This design was run with modified .lib files in place of the original ASAP7 PDK's. Gate delays, capacitances and power were changed (see the excerpt below), so these are not the results of the original ASAP7. The PDK's .lef, .gds and wire RC files are unchanged.

<file path="src/rtl/apb_uart_csr.sv">
// APB3 completer for the UART register bank: TX FIFO, RX holding register, CTRL/STATUS CSRs.
// Programmable access-phase wait states; bad accesses are answered with PSLVERR and no side effect.
module apb_uart_csr #(
    parameter int ADDR_W      = 32,
    parameter int DATA_W      = 32,
    parameter int WAIT_STATES = 0,
    parameter int FIFO_DEPTH  = 8
) (
    input  logic              PCLK,
    input  logic              PRESETn,
    input  logic              PSELx,
    input  logic              PENABLE,
    input  logic              PWRITE,
    input  logic [ADDR_W-1:0] PADDR,
    input  logic [DATA_W-1:0] PWDATA,
    output logic [DATA_W-1:0] PRDATA,
    output logic              PREADY,
    output logic              PSLVERR,
    output logic [7:0]        tx_data,
    output logic              tx_valid,
    input  logic              tx_ready,
    input  logic [7:0]        rx_data,
    input  logic              rx_valid,
    output logic [15:0]       baud_div,
    output logic              tx_en,
    output logic              rx_en
);
    localparam int PTR_W = $clog2(FIFO_DEPTH);
    localparam logic [PTR_W:0] DEPTH_C = (PTR_W+1)'(FIFO_DEPTH);
    localparam logic [1:0] A_TX = 2'd0, A_RX = 2'd1, A_STATUS = 2'd2, A_CTRL = 2'd3;

    typedef enum logic {IDLE, ACCESS} state_t;

    state_t            state_reg, state_next;
    logic [3:0]        wait_reg, wait_next;
    logic              ready;

    logic [7:0]        fifo_mem [FIFO_DEPTH];
    logic [PTR_W-1:0]  wr_ptr_reg, rd_ptr_reg;
    logic [PTR_W:0]    count_reg, count_next;
    logic              tx_full, tx_empty, push, pop;

    logic [7:0]        rx_byte_reg;
    logic              rx_full_reg, overrun_reg;
    logic              rx_pop, status_rd;
    logic [17:0]       ctrl_reg;

    logic [1:0]        reg_sel;
    logic              addr_ok, err, complete, wr_ok, rd_ok;
    logic [DATA_W-1:0] rdata;
    logic [31:0]       count_ext;
    logic [3:0]        tx_count;
    logic              unused_pwdata;

    assign unused_pwdata = ^PWDATA[DATA_W-1:18];

    always_ff @(posedge PCLK or negedge PRESETn) begin
        if (!PRESETn) begin
            state_reg <= IDLE;
            wait_reg  <= '0;
        end else begin
            state_reg <= state_next;
            wait_reg  <= wait_next;
        end
    end

    // A fresh setup phase seen while in ACCESS restarts the wait count.
    always_comb begin
        state_next = state_reg;
        wait_next  = wait_reg;
        ready      = 1'b0;
        case (state_reg)
            IDLE: begin
                if (PSELx && !PENABLE) begin
                    state_next = ACCESS;
                    wait_next  = 4'(WAIT_STATES);
                end
            end
            ACCESS: begin
                if (!PSELx) begin
                    state_next = IDLE;
                end else if (!PENABLE) begin
                    wait_next = 4'(WAIT_STATES);
                end else if (wait_reg != 4'd0) begin
                    wait_next = wait_reg - 4'd1;
                end else begin
                    ready      = 1'b1;
                    state_next = IDLE;
                end
            end
            default: state_next = IDLE;
        endcase
    end

    assign tx_full   = (count_reg == DEPTH_C);
    assign tx_empty  = (count_reg == '0);
    assign count_ext = 32'(count_reg);
    assign tx_count  = (count_ext > 32'd15) ? 4'hF : count_ext[3:0];

    assign reg_sel  = PADDR[3:2];
    assign addr_ok  = (PADDR[1:0] == 2'b00) && (PADDR[ADDR_W-1:4] == '0);
    assign complete = PSELx && PENABLE && ready;

    always_comb begin
        err = !addr_ok;
        if (PWRITE && (reg_sel == A_RX || reg_sel == A_STATUS))
            err = 1'b1;
        if (PWRITE && reg_sel == A_TX && tx_full)
            err = 1'b1;
        if (!PWRITE && reg_sel == A_RX && !rx_full_reg)
            err = 1'b1;
    end

    always_comb begin
        rdata = '0;
        case (reg_sel)
            A_TX:     rdata = '0;
            A_RX:     rdata = DATA_W'(rx_byte_reg);
            A_STATUS: rdata = DATA_W'({tx_count, overrun_reg, rx_full_reg, tx_empty, tx_full});
            A_CTRL:   rdata = DATA_W'(ctrl_reg);
            default:  rdata = '0;
        endcase
    end

    assign wr_ok     = complete && !err && PWRITE;
    assign rd_ok     = complete && !err && !PWRITE;
    assign push      = wr_ok && (reg_sel == A_TX);
    assign pop       = tx_valid && tx_ready;
    assign rx_pop    = rd_ok && (reg_sel == A_RX);
    assign status_rd = rd_ok && (reg_sel == A_STATUS);

    assign PREADY  = ready;
    assign PSLVERR = complete && err;
    assign PRDATA  = rd_ok ? rdata : '0;

    assign tx_valid = !tx_empty;
    assign tx_data  = tx_valid ? fifo_mem[rd_ptr_reg] : 8'h00;
    assign baud_div = ctrl_reg[15:0];
    assign tx_en    = ctrl_reg[16];
    assign rx_en    = ctrl_reg[17];

    always_comb begin
        count_next = count_reg;
        if (push && !pop)
            count_next = count_reg + 1'b1;
        else if (pop && !push)
            count_next = count_reg - 1'b1;
    end

    always_ff @(posedge PCLK) begin
        if (push)
            fifo_mem[wr_ptr_reg] <= PWDATA[7:0];
    end

    // Pointer widths equal log2(depth), so increments wrap naturally.
    always_ff @(posedge PCLK or negedge PRESETn) begin
        if (!PRESETn) begin
            wr_ptr_reg <= '0;
            rd_ptr_reg <= '0;
            count_reg  <= '0;
        end else begin
            if (push)
                wr_ptr_reg <= wr_ptr_reg + 1'b1;
            if (pop)
                rd_ptr_reg <= rd_ptr_reg + 1'b1;
            count_reg <= count_next;
        end
    end

    // A byte arriving while the bus pops the old one replaces it without overrun;
    // an overrun on the same cycle as a STATUS read wins over the clear.
    always_ff @(posedge PCLK or negedge PRESETn) begin
        if (!PRESETn) begin
            rx_byte_reg <= 8'h00;
            rx_full_reg <= 1'b0;
            overrun_reg <= 1'b0;
            ctrl_reg    <= '0;
        end else begin
            if (rx_valid && (!rx_full_reg || rx_pop)) begin
                rx_byte_reg <= rx_data;
                rx_full_reg <= 1'b1;
            end else if (rx_pop) begin
                rx_full_reg <= 1'b0;
            end
            if (rx_valid && rx_full_reg && !rx_pop)
                overrun_reg <= 1'b1;
            else if (status_rd)
                overrun_reg <= 1'b0;
            if (wr_ok && reg_sel == A_CTRL)
                ctrl_reg <= PWDATA[17:0];
        end
    end
endmodule
</file>
<file path="config.mk">
export PLATFORM = asap7
export DESIGN_NAME = apb_uart_csr
export DESIGN_NICKNAME = d
export VERILOG_FILES = /design/src/rtl/apb_uart_csr.sv
export SDC_FILE = /design/constraint.sdc
export NUM_CORES = 1
export LEC_CHECK = 0
export BUFFER_PORTS_ARGS = -buffer_cell BUFx4_ASAP7_75t_R
export CORE_ASPECT_RATIO = 0.75
export CORE_MARGIN = 1.5
export CORE_UTILIZATION = 60
export CORNER = WC
export CTS_BUF_LIST = BUFx4_ASAP7_75t_R BUFx8_ASAP7_75t_R
export CTS_CLUSTER_DIAMETER = 25
export DETAILED_ROUTE_END_ITERATION = 12
export GPL_TIMING_DRIVEN = 0
export PLACE_DENSITY = 0.87
export SLEW_MARGIN = 20
export SYNTH_ARGS = -nofsm -noshare
export SYNTH_HDL_FRONTEND = slang
export SYNTH_SLANG_ARGS = --single-unit
export TNS_END_PERCENT = 5
export WC_NLDM_LIB_FILES = /design/modified/asap7sc7p5t_AO_RVT_SS_nldm_211120.lib /design/modified/asap7sc7p5t_INVBUF_RVT_SS_nldm_220122.lib /design/modified/asap7sc7p5t_OA_RVT_SS_nldm_211120.lib /design/modified/asap7sc7p5t_SIMPLE_RVT_SS_nldm_211120.lib /design/modified/asap7sc7p5t_SEQ_RVT_SS_nldm_220123.lib
</file>
<file path="constraint.sdc">
# times in ps, capacitances in fF
create_clock -name PCLK -period 1460 [get_ports PCLK]
set_clock_uncertainty 5 [all_clocks]
set_input_delay 146 -clock PCLK [delete_from_list [all_inputs] [get_ports PCLK]]
set_output_delay 146 -clock PCLK [all_outputs]
set_load 2 [all_outputs]
</file>
<file path="asap7_excerpts/config.mk">
# Some lines of asap7/config.mk
# The design's config.mk overrides what is set with ?=.
export DONT_USE_CELLS          = *x1p*_ASAP7* *xp*_ASAP7*
export DONT_USE_CELLS          += SDF* ICG*
export MIN_ROUTING_LAYER       ?= M2
export MIN_CLK_ROUTING_LAYER   ?= M4
export MAX_ROUTING_LAYER       ?= M7
</file>
<file path="asap7_excerpts/tech.lef">
# Some lines of asap7/lef/asap7_tech_1x_201209.lef
LAYER M2
  TYPE ROUTING ;
  DIRECTION HORIZONTAL ;
  WIDTH 0.018 ;
  PITCH 0.045 0.036 ;
END M2
LAYER M3
  TYPE ROUTING ;
  DIRECTION VERTICAL ;
  PITCH 0.036 ;
  WIDTH 0.018 ;
END M3
LAYER M4
  TYPE ROUTING ;
  DIRECTION HORIZONTAL ;
  PITCH 0.048 ;
  WIDTH 0.024 ;
END M4
LAYER M5
  TYPE ROUTING ;
  DIRECTION VERTICAL ;
  PITCH 0.048 ;
  WIDTH 0.024 ;
END M5
LAYER M6
  TYPE ROUTING ;
  DIRECTION HORIZONTAL ;
  PITCH 0.064 ;
  WIDTH 0.032 ;
END M6
LAYER M7
  TYPE ROUTING ;
  DIRECTION VERTICAL ;
  PITCH 0.064 ;
  WIDTH 0.032 ;
  TYPE ROUTING ;
  DIRECTION VERTICAL ;
END M7
# Some lines of asap7/lef/asap7sc7p5t_28_R_1x_220121a.lef
SITE asap7sc7p5t
  CLASS CORE ;
  SIZE 0.054 BY 0.270 ;
END asap7sc7p5t
</file>
<file path="asap7_excerpts/setRC.tcl">
# Some lines of asap7/setRC.tcl
# Resistance in kohm and capacitance in fF, per um of wire. Final timing uses extracted values instead.
set_layer_rc -layer M2 -resistance 4.62311E-02 -capacitance 1.84542E-01
set_layer_rc -layer M3 -resistance 3.63251E-02 -capacitance 1.53955E-01
set_layer_rc -layer M4 -resistance 2.03083E-02 -capacitance 1.89434E-01
set_layer_rc -layer M5 -resistance 1.93005E-02 -capacitance 1.71593E-01
set_layer_rc -layer M6 -resistance 1.18619E-02 -capacitance 1.76146E-01
set_layer_rc -layer M7 -resistance 1.25311E-02 -capacitance 1.47030E-01
set_wire_rc -signal -resistance 3.23151E-02 -capacitance 1.73323E-01
set_wire_rc -clock -resistance 5.13971E-02 -capacitance 1.44549E-01
</file>
<file path="asap7_excerpts/modified/cells.lib">
/* modified .lib (not the original values) */
/* An excerpt, not the whole library; the values are the modified ones that the flow read. It holds,
   for a selection of cell families, the type with the most instances after synthesis of run 1. It
   also covers part of the worst setup path after synthesis of run 1. Some of that path's arcs have
   their delay table, with only the index points near the path's slews and loads. Where several
   tables fit an arc's edges, the slowest sets its delay; tables that set no delay on this path are
   left out. Further tables are examples, with their first few index points only. Units and nominal
   conditions, the same in each file, are given once. Other cells, attributes and tables are
   omitted. */
/* /design/modified/asap7sc7p5t_AO_RVT_SS_nldm_211120.lib (modified) */
library (asap7sc7p5t_AO_RVT_SS_nldm_211120) {
  delay_model : table_lookup;
  capacitive_load_unit (1,ff);
  leakage_power_unit : "1pW";
  time_unit : "1ps";
  voltage_unit : "1V";
  nom_voltage : 0.63;
  lu_table_template (delay_template_7x7_x1) {
    variable_1 : input_net_transition;
    variable_2 : total_output_net_capacitance;
  }
  cell (AO22x2_ASAP7_75t_R) {
    area : 0.1458;
    leakage_power () {
      value : 2081.44;
    }
    pin (Y) {
      direction : output;
      function : "(A1 * A2) + (B1 * B2)";
    }
    pin (A1) {
      direction : input;
      capacitance : 0.583834;
    }
    pin (A2) {
      direction : input;
      capacitance : 0.640817;
    }
    pin (B1) {
      direction : input;
      capacitance : 0.625353;
    }
    pin (B2) {
      direction : input;
      capacitance : 0.673954;
    }
  }
  cell (AO31x2_ASAP7_75t_R) {
    area : 0.23328;
    pin (Y) {
      direction : output;
      function : "(A1 * A2 * A3) + (B)";
      timing () {
        related_pin : "B";
        timing_sense : positive_unate;
        timing_type : combinational;
        when : "(A1 * A2 * !A3)";
        cell_rise (delay_template_7x7_x1) {
          index_1 ("20, 40, 80");
          index_2 ("1.44, 2.88");
          values ( \
            "34.6139, 40.2999", \
            "41.2355, 47.0816", \
            "52.8603, 58.7189" \
          );
        }
      }
    }
    pin (A1) {
      direction : input;
      capacitance : 1.27081;
    }
    pin (A2) {
      direction : input;
      capacitance : 1.18074;
    }
    pin (A3) {
      direction : input;
      capacitance : 1.16917;
    }
    pin (B) {
      direction : input;
      capacitance : 1.06543;
    }
  }
}
/* /design/modified/asap7sc7p5t_INVBUF_RVT_SS_nldm_220122.lib (modified) */
library (asap7sc7p5t_INVBUF_RVT_SS_nldm_211120) {
  lu_table_template (delay_template_7x7_x1) {
    variable_1 : input_net_transition;
    variable_2 : total_output_net_capacitance;
  }
  cell (BUFx2_ASAP7_75t_R) {
    area : 0.0729;
    leakage_power () {
      value : 1056.1;
    }
    pin (Y) {
      direction : output;
      function : "A";
    }
    pin (A) {
      direction : input;
      capacitance : 0.67871;
    }
  }
  cell (BUFx6f_ASAP7_75t_R) {
    area : 0.1458;
    pin (Y) {
      direction : output;
      function : "A";
      timing () {
        related_pin : "A";
        timing_sense : positive_unate;
        timing_type : combinational;
        cell_fall (delay_template_7x7_x1) {
          index_1 ("20, 40");
          index_2 ("5.76, 11.52");
          values ( \
            "24.4663, 28.757", \
            "29.7131, 33.9813" \
          );
        }
      }
    }
    pin (A) {
      direction : input;
      capacitance : 1.49978;
    }
  }
  cell (INVx1_ASAP7_75t_R) {
    area : 0.04374;
    leakage_power () {
      value : 502.082;
    }
    pin (Y) {
      direction : output;
      function : "!A";
      timing () {
        related_pin : "A";
        timing_sense : negative_unate;
        timing_type : combinational;
        cell_rise (delay_template_7x7_x1) {
          index_1 ("5, 10, 20");
          index_2 ("0.72, 1.44, 2.88");
          values ( \
            "6.95522, 10.2363, 16.7151", \
            "8.19385, 11.4976, 17.9838", \
            "10.647, 14.0202, 20.5209" \
          );
        }
      }
    }
    pin (A) {
      direction : input;
      capacitance : 0.64243;
    }
  }
}
/* /design/modified/asap7sc7p5t_OA_RVT_SS_nldm_211120.lib (modified) */
library (asap7sc7p5t_OA_RVT_SS_nldm_211120) {
  lu_table_template (delay_template_7x7_x1) {
    variable_1 : input_net_transition;
    variable_2 : total_output_net_capacitance;
  }
  power_lut_template (power_template_7x7_x1) {
    variable_1 : input_transition_time;
    variable_2 : total_output_net_capacitance;
  }
  cell (OA21x2_ASAP7_75t_R) {
    area : 0.10206;
    leakage_power () {
      value : 1123.06;
    }
    pin (Y) {
      direction : output;
      function : "(A1 * B) + (A2 * B)";
      timing () {
        related_pin : "A1";
        timing_sense : positive_unate;
        timing_type : combinational;
        cell_rise (delay_template_7x7_x1) {
          index_1 ("5, 10, 20");
          index_2 ("1.44, 2.88, 5.76");
          values ( \
            "31.7072, 37.7995, 48.4329", \
            "33.3148, 39.4155, 50.0525", \
            "36.9397, 43.0114, 53.6564" \
          );
        }
      }
      internal_power () {
        related_pin : "B";
        when : "(!A1 * A2)";
        rise_power (power_template_7x7_x1) {
          index_1 ("5, 10, 20");
          index_2 ("1.44, 2.88, 5.76");
          values ( \
            "0.169314, 0.176752, 0.183682", \
            "0.166945, 0.174121, 0.18117", \
            "0.162944, 0.169442, 0.176482" \
          );
        }
      }
    }
    pin (A1) {
      direction : input;
      capacitance : 0.548915;
    }
    pin (A2) {
      direction : input;
      capacitance : 0.580929;
    }
    pin (B) {
      direction : input;
      capacitance : 0.568821;
    }
  }
}
/* /design/modified/asap7sc7p5t_SIMPLE_RVT_SS_nldm_211120.lib (modified) */
library (asap7sc7p5t_SIMPLE_RVT_SS_nldm_211120) {
  lu_table_template (delay_template_7x7_x1) {
    variable_1 : input_net_transition;
    variable_2 : total_output_net_capacitance;
  }
  power_lut_template (power_template_7x7_x1) {
    variable_1 : input_transition_time;
    variable_2 : total_output_net_capacitance;
  }
  cell (AND3x1_ASAP7_75t_R) {
    area : 0.08748;
    leakage_power () {
      value : 603.12;
    }
    pin (Y) {
      direction : output;
      function : "(A * B * C)";
    }
    pin (A) {
      direction : input;
      capacitance : 0.592561;
    }
    pin (B) {
      direction : input;
      capacitance : 0.552024;
    }
    pin (C) {
      direction : input;
      capacitance : 0.55117;
    }
  }
  cell (AND4x1_ASAP7_75t_R) {
    area : 0.10206;
    pin (Y) {
      direction : output;
      function : "(A * B * C * D)";
      timing () {
        related_pin : "C";
        timing_sense : positive_unate;
        timing_type : combinational;
        cell_rise (delay_template_7x7_x1) {
          index_1 ("10, 20");
          index_2 ("0.72, 1.44");
          values ( \
            "30.2724, 34.7819", \
            "31.7011, 36.2013" \
          );
        }
      }
    }
    pin (A) {
      direction : input;
      capacitance : 0.597306;
    }
    pin (B) {
      direction : input;
      capacitance : 0.551816;
    }
    pin (C) {
      direction : input;
      capacitance : 0.547894;
    }
    pin (D) {
      direction : input;
      capacitance : 0.568599;
    }
  }
  cell (FAx1_ASAP7_75t_R) {
    area : 0.20412;
    leakage_power () {
      value : 1264.59;
    }
    pin (CON) {
      direction : output;
      function : "(!A * !B) + (!A * !CI) + (!B * !CI)";
    }
    pin (SN) {
      direction : output;
      function : "(A * B * !CI) + (A * !B * CI) + (!A * B * CI) + (!A * !B * !CI)";
      timing () {
        related_pin : "CON";
        timing_sense : negative_unate;
        timing_type : combinational_rise;
        when : "(!A * !B * CI)";
        cell_rise (delay_template_7x7_x1) {
          index_1 ("80, 160, 320");
          index_2 ("0.72, 1.44");
          values ( \
            "43.3832, 55.9134", \
            "56.0149, 73.0891", \
            "72.3426, 95.1178" \
          );
        }
      }
    }
    pin (A) {
      direction : input;
      capacitance : 1.66461;
    }
    pin (B) {
      direction : input;
      capacitance : 1.82137;
    }
    pin (CI) {
      direction : input;
      capacitance : 1.38214;
    }
  }
  cell (NAND2x1_ASAP7_75t_R) {
    area : 0.08748;
    leakage_power () {
      value : 724.129;
    }
    pin (Y) {
      direction : output;
      function : "(!A) + (!B)";
      timing () {
        related_pin : "A";
        timing_sense : negative_unate;
        timing_type : combinational;
        cell_rise (delay_template_7x7_x1) {
          index_1 ("5, 10, 20");
          index_2 ("0.72, 1.44");
          values ( \
            "15.851, 20.8772", \
            "17.5921, 22.6614", \
            "21.3383, 26.3768" \
          );
        }
      }
    }
    pin (A) {
      direction : input;
      capacitance : 0.998891;
    }
    pin (B) {
      direction : input;
      capacitance : 0.9984;
    }
  }
  cell (NOR2x1_ASAP7_75t_R) {
    area : 0.08748;
    leakage_power () {
      value : 581.588;
    }
    pin (Y) {
      direction : output;
      function : "(!A * !B)";
      timing () {
        related_pin : "A";
        timing_sense : negative_unate;
        timing_type : combinational;
        cell_rise (delay_template_7x7_x1) {
          index_1 ("20, 40, 80");
          index_2 ("0.72, 1.44");
          values ( \
            "15.4578, 19.4223", \
            "18.7284, 23.4431", \
            "22.5592, 28.5418" \
          );
        }
      }
    }
    pin (A) {
      direction : input;
      capacitance : 1.16585;
    }
    pin (B) {
      direction : input;
      capacitance : 1.18501;
    }
  }
  cell (OR3x1_ASAP7_75t_R) {
    area : 0.08748;
    pin (Y) {
      direction : output;
      function : "(A) + (B) + (C)";
      timing () {
        related_pin : "C";
        timing_sense : positive_unate;
        timing_type : combinational;
        cell_fall (delay_template_7x7_x1) {
          index_1 ("40, 80");
          index_2 ("0.72, 1.44");
          values ( \
            "46.4642, 51.5926", \
            "51.9513, 57.2803" \
          );
        }
      }
    }
    pin (A) {
      direction : input;
      capacitance : 0.538195;
    }
    pin (B) {
      direction : input;
      capacitance : 0.500685;
    }
    pin (C) {
      direction : input;
      capacitance : 0.501196;
    }
  }
  cell (OR4x1_ASAP7_75t_R) {
    area : 0.10206;
    pin (Y) {
      direction : output;
      function : "(A) + (B) + (C) + (D)";
      timing () {
        related_pin : "D";
        timing_sense : positive_unate;
        timing_type : combinational;
        cell_fall (delay_template_7x7_x1) {
          index_1 ("5, 10, 20, 40");
          index_2 ("1.44, 2.88, 5.76");
          values ( \
            "58.7558, 68.1799, 83.7149", \
            "59.7244, 69.1157, 84.6687", \
            "61.4013, 70.7897, 86.3394", \
            "64.3719, 73.753, 89.3021" \
          );
        }
      }
    }
    pin (A) {
      direction : input;
      capacitance : 0.542908;
    }
    pin (B) {
      direction : input;
      capacitance : 0.499682;
    }
    pin (C) {
      direction : input;
      capacitance : 0.495736;
    }
    pin (D) {
      direction : input;
      capacitance : 0.514447;
    }
  }
  cell (OR5x1_ASAP7_75t_R) {
    area : 0.11664;
    leakage_power () {
      value : 427.75;
    }
    pin (Y) {
      direction : output;
      function : "(A) + (B) + (C) + (D) + (E)";
      internal_power () {
        related_pin : "E";
        rise_power (power_template_7x7_x1) {
          index_1 ("5, 10");
          index_2 ("0.72, 1.44, 2.88");
          values ( \
            "0.101028, 0.104513, 0.107982", \
            "0.0990742, 0.102541, 0.106061" \
          );
        }
      }
    }
    pin (A) {
      direction : input;
      capacitance : 0.473397;
    }
    pin (B) {
      direction : input;
      capacitance : 0.426044;
    }
    pin (C) {
      direction : input;
      capacitance : 0.42453;
    }
    pin (D) {
      direction : input;
      capacitance : 0.425785;
    }
    pin (E) {
      direction : input;
      capacitance : 0.462237;
    }
  }
  cell (TIEHIx1_ASAP7_75t_R) {
    area : 0.04374;
    leakage_power () {
      value : 0.496549;
    }
    pin (H) {
      direction : output;
      function : "1";
    }
  }
  cell (XNOR2x2_ASAP7_75t_R) {
    area : 0.16038;
    leakage_power () {
      value : 2427.17;
    }
    pin (Y) {
      direction : output;
      function : "(A * B) + (!A * !B)";
      timing () {
        related_pin : "A";
        timing_sense : positive_unate;
        timing_type : combinational;
        when : "B";
        cell_rise (delay_template_7x7_x1) {
          index_1 ("5, 10");
          index_2 ("1.44, 2.88");
          values ( \
            "23.8472, 28.2482", \
            "24.8368, 29.2394" \
          );
        }
      }
    }
    pin (A) {
      direction : input;
      capacitance : 1.03752;
    }
    pin (B) {
      direction : input;
      capacitance : 0.98761;
    }
  }
}
/* /design/modified/asap7sc7p5t_SEQ_RVT_SS_nldm_220123.lib (modified) */
library (asap7sc7p5t_SEQ_RVT_SS_nldm_220123) {
  lu_table_template (delay_template_7x7) {
    variable_1 : input_net_transition;
    variable_2 : total_output_net_capacitance;
  }
  power_lut_template (passive_power_template_7x1) {
    variable_1 : input_transition_time;
  }
  cell (DFFHQNx1_ASAP7_75t_R) {
    area : 0.2916;
    leakage_power () {
      value : 2172.29;
    }
    pin (QN) {
      direction : output;
      function : "IQN";
      timing () {
        related_pin : "CLK";
        timing_sense : non_unate;
        timing_type : rising_edge;
        cell_rise (delay_template_7x7) {
          index_1 ("5, 10");
          index_2 ("0.72, 1.44");
          values ( \
            "70.9603, 78.8307", \
            "72.8215, 80.6866" \
          );
        }
      }
    }
    pin (CLK) {
      direction : input;
      capacitance : 0.473436;
      internal_power () {
        when : "(!D * !QN)";
        fall_power (passive_power_template_7x1) {
          index_1 ("5, 10");
          values ( \
            "0.555101, 0.552515" \
          );
        }
      }
    }
    pin (D) {
      direction : input;
      capacitance : 0.55621;
    }
    ff (IQN,IQNN) {
      clocked_on : "CLK";
      next_state : "!D";
    }
  }
}
</file>
The following results are with the modified .lib, not the original.
# Word level (Yosys, flattened, before mapping)
# Memories as Yosys holds them, arrays and structs flattened.
# Index checks and enable logic that the tools add are counted.
# W data, S select, Z words.
# totals
regBits,43
ramBits,64
in_bits,79
memories,1
# mem_list
memory,depth,width,read_ports,rd_ports_with_merged_regs,wr,line,rtl
fifo_mem,8,8,1,0,1,38,logic [7:0] fifo_mem [FIFO_DEPTH];
# op_classes
addsub,5
magnitude_cmp,1
n_eq_ne,7
n_mux,29
bitwise,1
n_reduce_logical,43
# ops
cell,n
$pmux W32 S4,1
$mux W32,1
$logic_not A28 Y1,1
$mux W4,7
$logic_and A1 B1 Y1,23
$mux W1,17
$logic_not A1 Y1,9
$mux W8,1
$pmux W4 S2,1
$sub A4 B1 Y4 const B,2
$add A3 B1 Y3 const B,2
$reduce_bool A2 Y1,3
$add A4 B1 Y4 const B,1
$eq A2 B2 Y1 const B,2
$eq A4 B4 Y1 const B,1
$gt A4 B4 Y1 const B,1
$logic_not A2 Y1,2
$logic_not A4 Y1,1
$ne A2 B2 Y1 const B,2
$reduce_bool A4 Y1,1
$ne A3 B2 Y1 const B,1
$reduce_and A3 Y1,1
$eq A2 B1 Y1 const B,1
$logic_or A1 B1 Y1,2
other kinds (2),2

# Longest topological paths before layout
# Gate-level depths: netlist of run 1.
# depth
depth_word,14
mapped_depth,12
depth_no_buf,10

# Worst setup path after synthesis of run 1
# Ideal clock, no wire load.
# synth_path
path_type,input port to flip-flop
start,input port PADDR[22]
end,register count_reg[1]
t_arrival_ps,630.9
required_time_ps,1419.6
setup_slack_ps,788.7
stages,10
path_buffers,1
cell_sequence,OR4x1 -> OR3x1 -> OR4x1 -> BUFx6f -> OR3x1 -> NOR2x1 -> FAx1 -> OR3x1 -> AO31x2 -> AND4x1
# synth_via
word_cells_on_any_way,15
cone_classes,4 x mux; 11 x reduce/logical
# synth_lines
element,line,rtl
"start, declared",14,"input logic [ADDR_W-1:0] PADDR,"
$logic_not A28 Y1,101,assign addr_ok = (PADDR[1:0] == 2'b00) && (PADDR[ADDR_W-1:4] == '0);
$logic_and A1 B1 Y1,101,
$logic_not A1 Y1,105,err = !addr_ok;
$mux W1,106,if (PWRITE && (reg_sel == A_RX || reg_sel == A_STATUS))
$mux W1,108,if (PWRITE && reg_sel == A_TX && tx_full)
$mux W1,110,if (!PWRITE && reg_sel == A_RX && !rx_full_reg)
$logic_not A1 Y1,125,assign wr_ok = complete && !err && PWRITE;
$logic_and A1 B1 Y1 (2 in series),125,
$logic_and A1 B1 Y1,127,assign push = wr_ok && (reg_sel == A_TX);
$logic_and A1 B1 Y1,144,if (push && !pop)
$mux W4,144,
via count_next[1],40,"logic [PTR_W:0] count_reg, count_next;"
"end signal, assigned",166,count_reg <= count_next;
"end, declared",40,
# The timed path passes the listed nets, and every way through them passes these cells.
# A chain may end at the register's enable or synchronous reset.

# Final worst setup path of run 1
# layout_path
start,register count_reg[0]
end,output port PRDATA[17]
# layout_via
elab_chain_cells,8
# layout_rtl
element,line,rtl
$eq A4 B4 Y1,95,assign tx_full = (count_reg == DEPTH_C);
$logic_and A1 B1 Y1,108,
$mux W1,108,
$mux W1,110,
$logic_not A1 Y1,126,assign rd_ok = complete && !err && !PWRITE;
$logic_and A1 B1 Y1 (2 in series),126,
$mux W32,134,assign PRDATA = rd_ok ? rdata : '0;
"end, declared",16,"output logic [DATA_W-1:0] PRDATA,"
# Every way passes these cells.

# Cells and area after synthesis of run 1, for the excerpt's cell types
# synth_cell_usage
cell_type,n,area_um2
INVx1,110,4.811
OA21x2,91,9.287
OR5x1,70,8.165
BUFx2,69,5.030
DFFHQNx1,64,18.662
NAND2x1,52,4.549
OR3x1,37,3.237
OR4x1,30,3.062
NOR2x1,25,2.187
AND3x1,23,2.012
AND4x1,19,1.939
AO22x2,8,1.166
AO31x2,5,1.166
XNOR2x2,5,0.802
FAx1,1,0.204
BUFx6f,1,0.146
TIEHIx1,1,0.044
other types (19),119,25.369
total,730,91.839

# Worst setup path after synthesis of run 1, arc by arc
# Ideal clock, no wire load.
# synth_path_start
path_type,input port to flip-flop
input_arrival_ps,146.0
# synth_arcs
cell_type,pins,edges,input_transition_ps,output_load_fF,arc_delay_ps,t_out_ps
OR4x1,D->Y,fall->fall,0.0,3.52,70.7,216.7
OR3x1,C->Y,fall->fall,46.8,1.02,49.5,266.2
OR4x1,D->Y,fall->fall,20.6,2.18,66.3,332.5
BUFx6f,A->Y,fall->fall,34.7,6.39,28.8,361.3
OR3x1,B->Y,fall->fall,14.0,2.61,53.2,414.5
NOR2x1,A->Y,fall->rise,34.7,1.38,22.0,436.5
FAx1,CI->CON,rise->fall,26.9,1.78,44.1,480.6
FAx1,CON->SN,fall->rise,85.0,0.97,48.6,529.1
OR3x1,B->Y,rise->rise,97.1,1.07,40.6,569.8
AO31x2,B->Y,rise->rise,20.7,0.55,31.3,601.1
AND4x1,C->Y,rise->rise,13.5,0.56,29.8,630.9
# synth_path_end
t_arrival_ps,630.9
required_time_ps,1419.6
setup_slack_ps,788.7

The following results are with the modified .lib, not the original.
==> results_tabular.tex, run 1 <==
\begin{tabular}{lr}
\hline
Metric & Value \\
\hline
\multicolumn{2}{l}{\textbf{Floorplan}} \\
\quad Number of standard-cell rows in the floorplan & 39 \\
\quad I/O pin cnt & 140 \\
\quad Chip height & 13.7 um \\
\quad Area of the die & 237 um\^{}2 \\
\quad Chip width & 17.3 um \\
\quad Initial standard-cell utilization of the core & 0.612 \\
\quad Core area & 150 um\^{}2 \\
\multicolumn{2}{l}{\textbf{Clock network}} \\
\quad \# clock sinks & 107 \\
\quad Number of cells upsized or downsized after cts & 0 \\
\quad Number of CTS-inserted buffers & 9 \\
\quad Clock slew seen by the registers of the worst setup and hold paths & 39 ps \\
\quad Worst-skew pair later-pin latency & 81 ps \\
\quad Post-CTS repair timing setup buffer count & 0 \\
\quad H-tree depth & 3 \\
\quad Buffer type at the clock tree root & BUFx4 \\
\quad Bufs on Longest Clock Path & 2 \\
\quad Cts hold-fix bufs & 0 \\
\quad CTS tree & done \\
\multicolumn{2}{l}{\textbf{Worst setup path}} \\
\quad Slowest stage cell on the critical path & DFFASRHQNx1 \\
\quad Required time worst endpoint & 1309 ps \\
\quad Startpoint kind of the worst setup timing path & flop \\
\quad Crit-path most repeated cell & BUFx2 \\
\quad CP max stage delay & 155 ps \\
\quad Arrival time at the worst endpoint & 558 ps \\
\quad Flop2flop setup slack & 780 ps \\
\quad Category of the worst setup path capture point & output pin \\
\quad Cells along the critical path & AND3x1 -> AND4x1 -> OR4x1 -> BUFx2 -> OR3x1 -> BUFx2 -> NOR2x1 -> BUFx4 \\
\quad Type of the worst setup path & flop to output pin \\
\quad Highest net fanout along the worst path & 10 \\
\multicolumn{2}{l}{\textbf{STA}} \\
\quad Transition at the pin with the smallest max-transition slack & 148 ps \\
\quad Max Clk Rate & 1.41 GHz \\
\quad Worst-case headroom to the max-slew limit & 0.539 \\
\quad Period minus WS final & 709 ps \\
\quad Period utilization & 0.486 \\
\quad Total negative slack & 0 ps \\
\quad Final count of negative-setup-slack endpoints & 0 \\
\quad Final hold violations & 0 \\
\quad Final Slew Violations & 0 \\
\quad Setup WS post-layout & 751 ps \\
\quad Hold WS & 66.0 ps \\
\quad Unrepaired setup endpoints after global routing & no \\
\multicolumn{2}{l}{\textbf{Drt}} \\
\quad Ratio of routed vias to standard cells & 8.07 \\
\quad Number of remaining DRC errors & 0 \\
\quad Wire length reported by the detailed router & 2430 um \\
\quad Average detailed-routed wire length per instance & 2.45 um \\
\quad Iteration-0 DRC count of the detailed router & 288 \\
\quad Antenna violation net count after detailed routing & 0 \\
\quad Overall via count from detail\_route & 7974 \\
\quad Number of iterations in the first detailed-routing pass & 4 \\
\multicolumn{2}{l}{\textbf{Logic synthesis}} \\
\quad Post-synth top cells & INVx1, OA21x2, OR5x1 \\
\quad Synthesis-stage register bit count & 107 \\
\quad Post-synthesis cell area & 91.8 um\^{}2 \\
\quad Synth area leaders & DFFHQNx1, DFFASRHQNx1, OA21x2 \\
\quad Area share of the leading cell type in the synthesized netlist & 0.203 \\
\quad Most common cell in the synthesized netlist & INVx1 \\
\quad Post-synth cell types & 36 \\
\quad Number of warnings issued by yosys & 1 \\
\quad Register area share after synthesis & 0.381 \\
\quad Asr flop ratio synth & 0.402 \\
\quad Dominant cell type by area after synthesis & DFFHQNx1 \\
\quad Mapped Cells & 730 \\
\quad Leading register cell type out of synthesis & DFFHQNx1 \\
\quad Average cell area after synthesis & 0.126 um\^{}2 \\
\multicolumn{2}{l}{\textbf{Layout}} \\
\quad Post-layout net count & 985 \\
\quad Count of antenna diodes in the layout & 0 \\
\quad Number of flip-flops under the largest register name & 64 \\
\quad Relative area change from synthesis to final layout & 19.7\% \\
\quad Fraction of layout cells with a size suffix above 1 & 0.399 \\
\multicolumn{2}{l}{\textbf{Power and ir drop}} \\
\quad Pwr dens & 2010 nW/um\^{}2 \\
\quad P\_leak & 780 nW \\
\quad Highest ir drop seen on vdd & 0.00115 V \\
\multicolumn{2}{l}{\textbf{GRT}} \\
\quad Largest net degree at the start of global routing & 44 \\
\quad Vias in the first global route & 7141 \\
\quad Global router's overall resource usage & 0.122 \\
\quad Total overflow reported by the global router & 0 \\
\quad First-pass GRT wire length & 3780 um \\
\multicolumn{2}{l}{\textbf{Run}} \\
\quad Max-capacitance violation count & 0 \\
\multicolumn{2}{l}{\textbf{Run status}} \\
\quad Outcome & completed \\
\multicolumn{2}{l}{\textbf{Place}} \\
\quad Routability-driven placement congestion ratio & 0.589 \\
\quad Half-perimeter wire length after detailed placement & 1860 um \\
\quad IO Port Bufs & 109 \\
\quad Pre-CTS setup slack & 713 ps \\
\multicolumn{2}{l}{\textbf{Worst hold path}} \\
\quad Hold Path Class & input pin to asynchronous set/reset pin \\
\hline
\end{tabular}
-- area by class of cell --
type / instances / area [um^2]
Multi-Input combinational cell: 441 / 46.8
Inverter: 110 / 4.81
Buffer: 70 / 5.18
Tap cell: 78 / 2.27
Tie cell: 57 / 2.49
Sequential cell: 107 / 35.0
Clock buffer: 9 / 0.919
Timing Repair Buffer: 109 / 11.1
Clock inverter: 7 / 1.39
Fill cell: 728 / 40.2
-- per-stage QoR --
stage	cells	area [um^2]	power, mW	utilization
finish	988	110	0.221	0.732
global route	988	110	0.226	0.732
CTS	988	110	0.220	0.732
detailed placement	972	108	0.181	0.717
global placement	972	108	0.180	0.717
floorplan	785	94.2	0.158	-
-- cells by family after synthesis --
family	count (synthesis)	share of synthesized area
fa+ha+maj	1	0.00222
flops	107	0.381
compound gates	159	0.199
simple gates	275	0.298
other cells	2	0.000953
buf+inv	180	0.109
xor+xnor	6	0.0105
-- worst max-delay path, delay by kind of cell, from the launching register on --
family / cells / cell delay (ps)
and+or+nand+nor: 5 / 188
DFF: 1 / 155
buffers and inverters: 3 / 128
-- placed cells by master, fill, tap and decap left out, types with 2 or more instances in the layout --
master / instances
AND2x2: 7
AND3x1: 23
AND4x1: 19
AND5x1: 2
AO21x1: 2
AO22x2: 8
AO31x2: 5
AO32x1: 2
AOI21x1: 3
BUFx2: 69
BUFx4: 118
DFFASRHQNx1: 43
DFFHQNx1: 64
INVx1: 110
INVx5: 2
NAND2x1: 52
NOR2x1: 25
OA211x2: 41
OA21x2: 91
OA31x2: 2
OAI21x1: 2
OAI22x1: 2
OR2x2: 3
OR2x4: 2
OR3x1: 37
OR4x1: 30
OR5x1: 70
OR5x2: 2
TIEHIx1: 43
TIELOx1: 14
XNOR2x2: 5
-- power breakdown --
part | switching (mW) | internal, mW | total, mW
Combinational | 0.0409 | 0.0522 | 0.0936
Clock | 0.0275 | 0.0134 | 0.0410
Sequential | 0.00662 | 0.0795 | 0.0863
Total | 0.0750 | 0.145 | 0.221
-- worst paths after layout --
check / cells after the start / to / from
worst max-delay path: 8 / PRDATA[17] / count_reg[0]$_DFFE_PN0P_
worst min-delay path: 1 / rx_byte_reg[1]$_DFFE_PN0P_ / PRESETn
worst max register to register: 10 / count_reg[1]$_DFFE_PN0P_ / wait_reg[0]$_DFFE_PN0P_
worst min register to register: 1 / wait_reg[3]$_DFFE_PN0P_ / wait_reg[3]$_DFFE_PN0P_
max in group asynchronous: 1 / wr_ptr_reg[0]$_DFFE_PN0P_ / PRESETn
min in group PCLK: 1 / wait_reg[3]$_DFFE_PN0P_ / wait_reg[3]$_DFFE_PN0P_
-- layer usage --
metal	routed length (um)	global-route usage
M4	460	0.0527
M6	0	0
M2	778	0.288
M7	0	0
M3	1110	0.229
M5	74	0.0286
Note: power is estimated with default switching activity, not from simulation.
==> run 2: changes to the inputs <==
CORE_UTILIZATION = 58   (was 60)
PLACE_DENSITY = 0.84   (was 0.87)
clock period = 670 ps   (was 1460 ps; I/O delays follow)
The following results are with the modified .lib, not the original.
==> run 2 against run 1 <==
Net effect:
- hold slack got worse by 59 ps
- wire length increased by 0.91%
- total power up 120%
- utilization decreased by 1.2 points
- setup slack got worse by 740 ps
- cell count up 0.30%
- critical path depth is 2 higher
- via count up 1.2%
- sequential share of layout area is essentially flat
- clock-buffer cell count unchanged
- non-clock buffer count rose by 3
- largest cell class unchanged
==> results_tabular.tex, run 2 (synthesis gave the netlist of run 1 again) <==
\begin{tabular}{lr}
\hline
Metric & Value \\
\hline
\multicolumn{2}{l}{\textbf{STA}} \\
\quad Worst-case headroom to the max-slew limit & 0.541 \\
\quad Transition at the pin with the smallest max-transition slack & 147 ps \\
\quad Total negative slack & 0 ps \\
\quad Period minus WS final & 658 ps \\
\quad Final count of negative-setup-slack endpoints & 0 \\
\quad Final Slew Violations & 0 \\
\quad Unrepaired setup endpoints after global routing & no \\
\quad Setup WS post-layout & 12.0 ps \\
\quad Period utilization & 0.982 \\
\quad Final hold violations & 0 \\
\quad Max Clk Rate & 1.52 GHz \\
\multicolumn{2}{l}{\textbf{Floorplan}} \\
\quad Core area & 152 um\^{}2 \\
\quad Chip width & 17.5 um \\
\quad Initial standard-cell utilization of the core & 0.603 \\
\quad Chip height & 13.9 um \\
\quad Area of the die & 244 um\^{}2 \\
\quad Number of standard-cell rows in the floorplan & 39 \\
\quad I/O pin cnt & 140 \\
\multicolumn{2}{l}{\textbf{GRT}} \\
\quad Total overflow reported by the global router & 0 \\
\quad First-pass GRT wire length & 3730 um \\
\quad Global router's overall resource usage & 0.118 \\
\quad Vias in the first global route & 7083 \\
\quad Largest net degree at the start of global routing & 44 \\
\multicolumn{2}{l}{\textbf{Place}} \\
\quad Pre-CTS setup slack & 17.7 ps \\
\quad Routability-driven placement congestion ratio & 0.606 \\
\quad Half-perimeter wire length after detailed placement & 1840 um \\
\quad IO Port Bufs & 109 \\
\quad Placed insts & 972 \\
\multicolumn{2}{l}{\textbf{Power and ir drop}} \\
\quad Highest ir drop seen on vdd & 0.00251 V \\
\quad P\_leak & 779 nW \\
\quad Pwr dens & 4350 nW/um\^{}2 \\
\multicolumn{2}{l}{\textbf{Run}} \\
\quad Max-capacitance violation count & 0 \\
\multicolumn{2}{l}{\textbf{Run status}} \\
\quad Outcome & completed \\
\multicolumn{2}{l}{\textbf{Drt}} \\
\quad Number of remaining DRC errors & 0 \\
\quad Average detailed-routed wire length per instance & 2.47 um \\
\quad Ratio of routed vias to standard cells & 8.14 \\
\quad Iteration-0 DRC count of the detailed router & 275 \\
\quad Wire length reported by the detailed router & 2450 um \\
\quad Overall via count from detail\_route & 8069 \\
\quad Number of iterations in the first detailed-routing pass & 4 \\
\quad Antenna violation net count after detailed routing & 0 \\
\multicolumn{2}{l}{\textbf{Worst setup path}} \\
\quad Number of cells traversed by the worst register-to-register path & 10 \\
\quad Arrival time at the worst endpoint & 710 ps \\
\quad Type of the worst setup path & flop to flop \\
\quad Highest net fanout along the worst path & 10 \\
\quad Category of the worst setup path capture point & flop \\
\quad Flop2flop setup slack & 12 ps \\
\quad Required time worst endpoint & 722 ps \\
\quad Startpoint kind of the worst setup timing path & flop \\
\multicolumn{2}{l}{\textbf{Layout}} \\
\quad Total of fill cells in the finished design & 748 \\
\quad Number of flip-flops under the largest register name & 64 \\
\quad Fraction of layout cells with a size suffix above 1 & 0.400 \\
\quad Commonest cells after routing, fill and taps aside & BUFx4, INVx1, OA21x2, BUFx2, OR5x1 \\
\quad Count of antenna diodes in the layout & 0 \\
\quad Commonest non-fill, non-tap cell in the layout & BUFx4 \\
\quad Post-layout net count & 988 \\
\quad Relative area change from synthesis to final layout & 19.6\% \\
\quad Final standard cell count with taps included and fillers excluded & 991 \\
\quad Utilization after layout & 0.721 \\
\multicolumn{2}{l}{\textbf{Clock network}} \\
\quad H-tree depth & 3 \\
\quad \# clock sinks & 107 \\
\quad Worst-skew pair later-pin latency & 80 ps \\
\quad Buffer type at the clock tree root & BUFx4 \\
\quad CTS tree & done \\
\quad Bufs on Longest Clock Path & 2 \\
\quad Number of CTS-inserted buffers & 9 \\
\quad Clock slew seen by the registers of the worst setup and hold paths & 40 ps \\
\multicolumn{2}{l}{\textbf{Worst hold path}} \\
\quad Hold Path Class & input pin to asynchronous set/reset pin \\
\hline
\end{tabular}
## run 2: cell count changes in the layout (fill, tap and decap cells not counted)
| cell | before | now |
|---|---|---|
| CKINVDCx8 | 1 | 0 |
| INVx5 | 2 | 1 |
| INVx1 | 110 | 111 |
| BUFx2 | 69 | 72 |
| INVx2 | 0 | 1 |
## run 2: where the power goes
group	switching [mW]	total [mW]	leakage, nW	internal (mW)
Sequential	0.0139	0.187	176	0.173
Clock	0.0571	0.0839	15.6	0.0268
Combinational	0.0910	0.206	588	0.115
## run 2: path summary, 6_finish.rpt
kind / from / endpoint
min: PRESETn / rx_byte_reg[5]$_DFFE_PN0P_
max: count_reg[0]$_DFFE_PN0P_ / count_reg[1]$_DFFE_PN0P_
min reg2reg: wait_reg[3]$_DFFE_PN0P_ / wait_reg[3]$_DFFE_PN0P_
max reg2reg: count_reg[0]$_DFFE_PN0P_ / count_reg[1]$_DFFE_PN0P_
max in group asynchronous: PRESETn / ctrl_reg[16]$_DFFE_PN0P_
min in group PCLK: rx_data[1] / rx_byte_reg[1]$_DFFE_PN0P_
## run 2: worst max-delay path, cell delays in order (launching register included)
cell,delay [ps]
DFFASRHQNx1,155
AND3x1,33
AND4x1,19
OR4x1,67
BUFx2,52
OR3x1,68
NOR2x1,25
FAx1,103
OR3x1,43
AO31x2,32
AND4x1,30
## run 2: repair_timing
item,in CTS,in global routing
hold endpoints to repair,43,0
setup buffers,0,2
setup endpoints to repair,0,1
hold buffers,1,0
resized for setup,0,0
## run 2: metrics by stage
stage	total power, mW	hold WS [ps]	cell area (um^2)
6_report	0.477	6.99	110
5_1_grt	0.488	2.46	110
4_1_cts	0.473	6.69	110
3_5_place_dp	0.394	86.7	108
3_3_place_gp	0.391	86.4	108
2_1_floorplan	0.344	32.9	94.2
## run 2: cell type report
cell class	count	area (um^2)	share of cell area
tie	57	2.49	0.0227
clock inverter	7	1.06	0.00969
inverter	110	4.81	0.0438
timing repair buffer	112	11.3	0.103
multi-input combinational	441	46.8	0.426
buffer	70	5.18	0.0471
tap	78	2.27	0.0207
clock buffer	9	0.919	0.00836
sequential	107	35.0	0.318
## run 2: metal layers
metal / vias up / routed length [um] / part of all wire / global-route usage
M1: 2916 / - / - / -
M2: 4195 / 833 / 0.34 / 0.282
M3: 859 / 1120 / 0.46 / 0.220
M4: 99 / 405 / 0.17 / 0.0522
M5: 0 / 88 / 0.036 / 0.0295
M6: 0 / 0 / 0 / 0
M7: - / 0 / 0 / 0
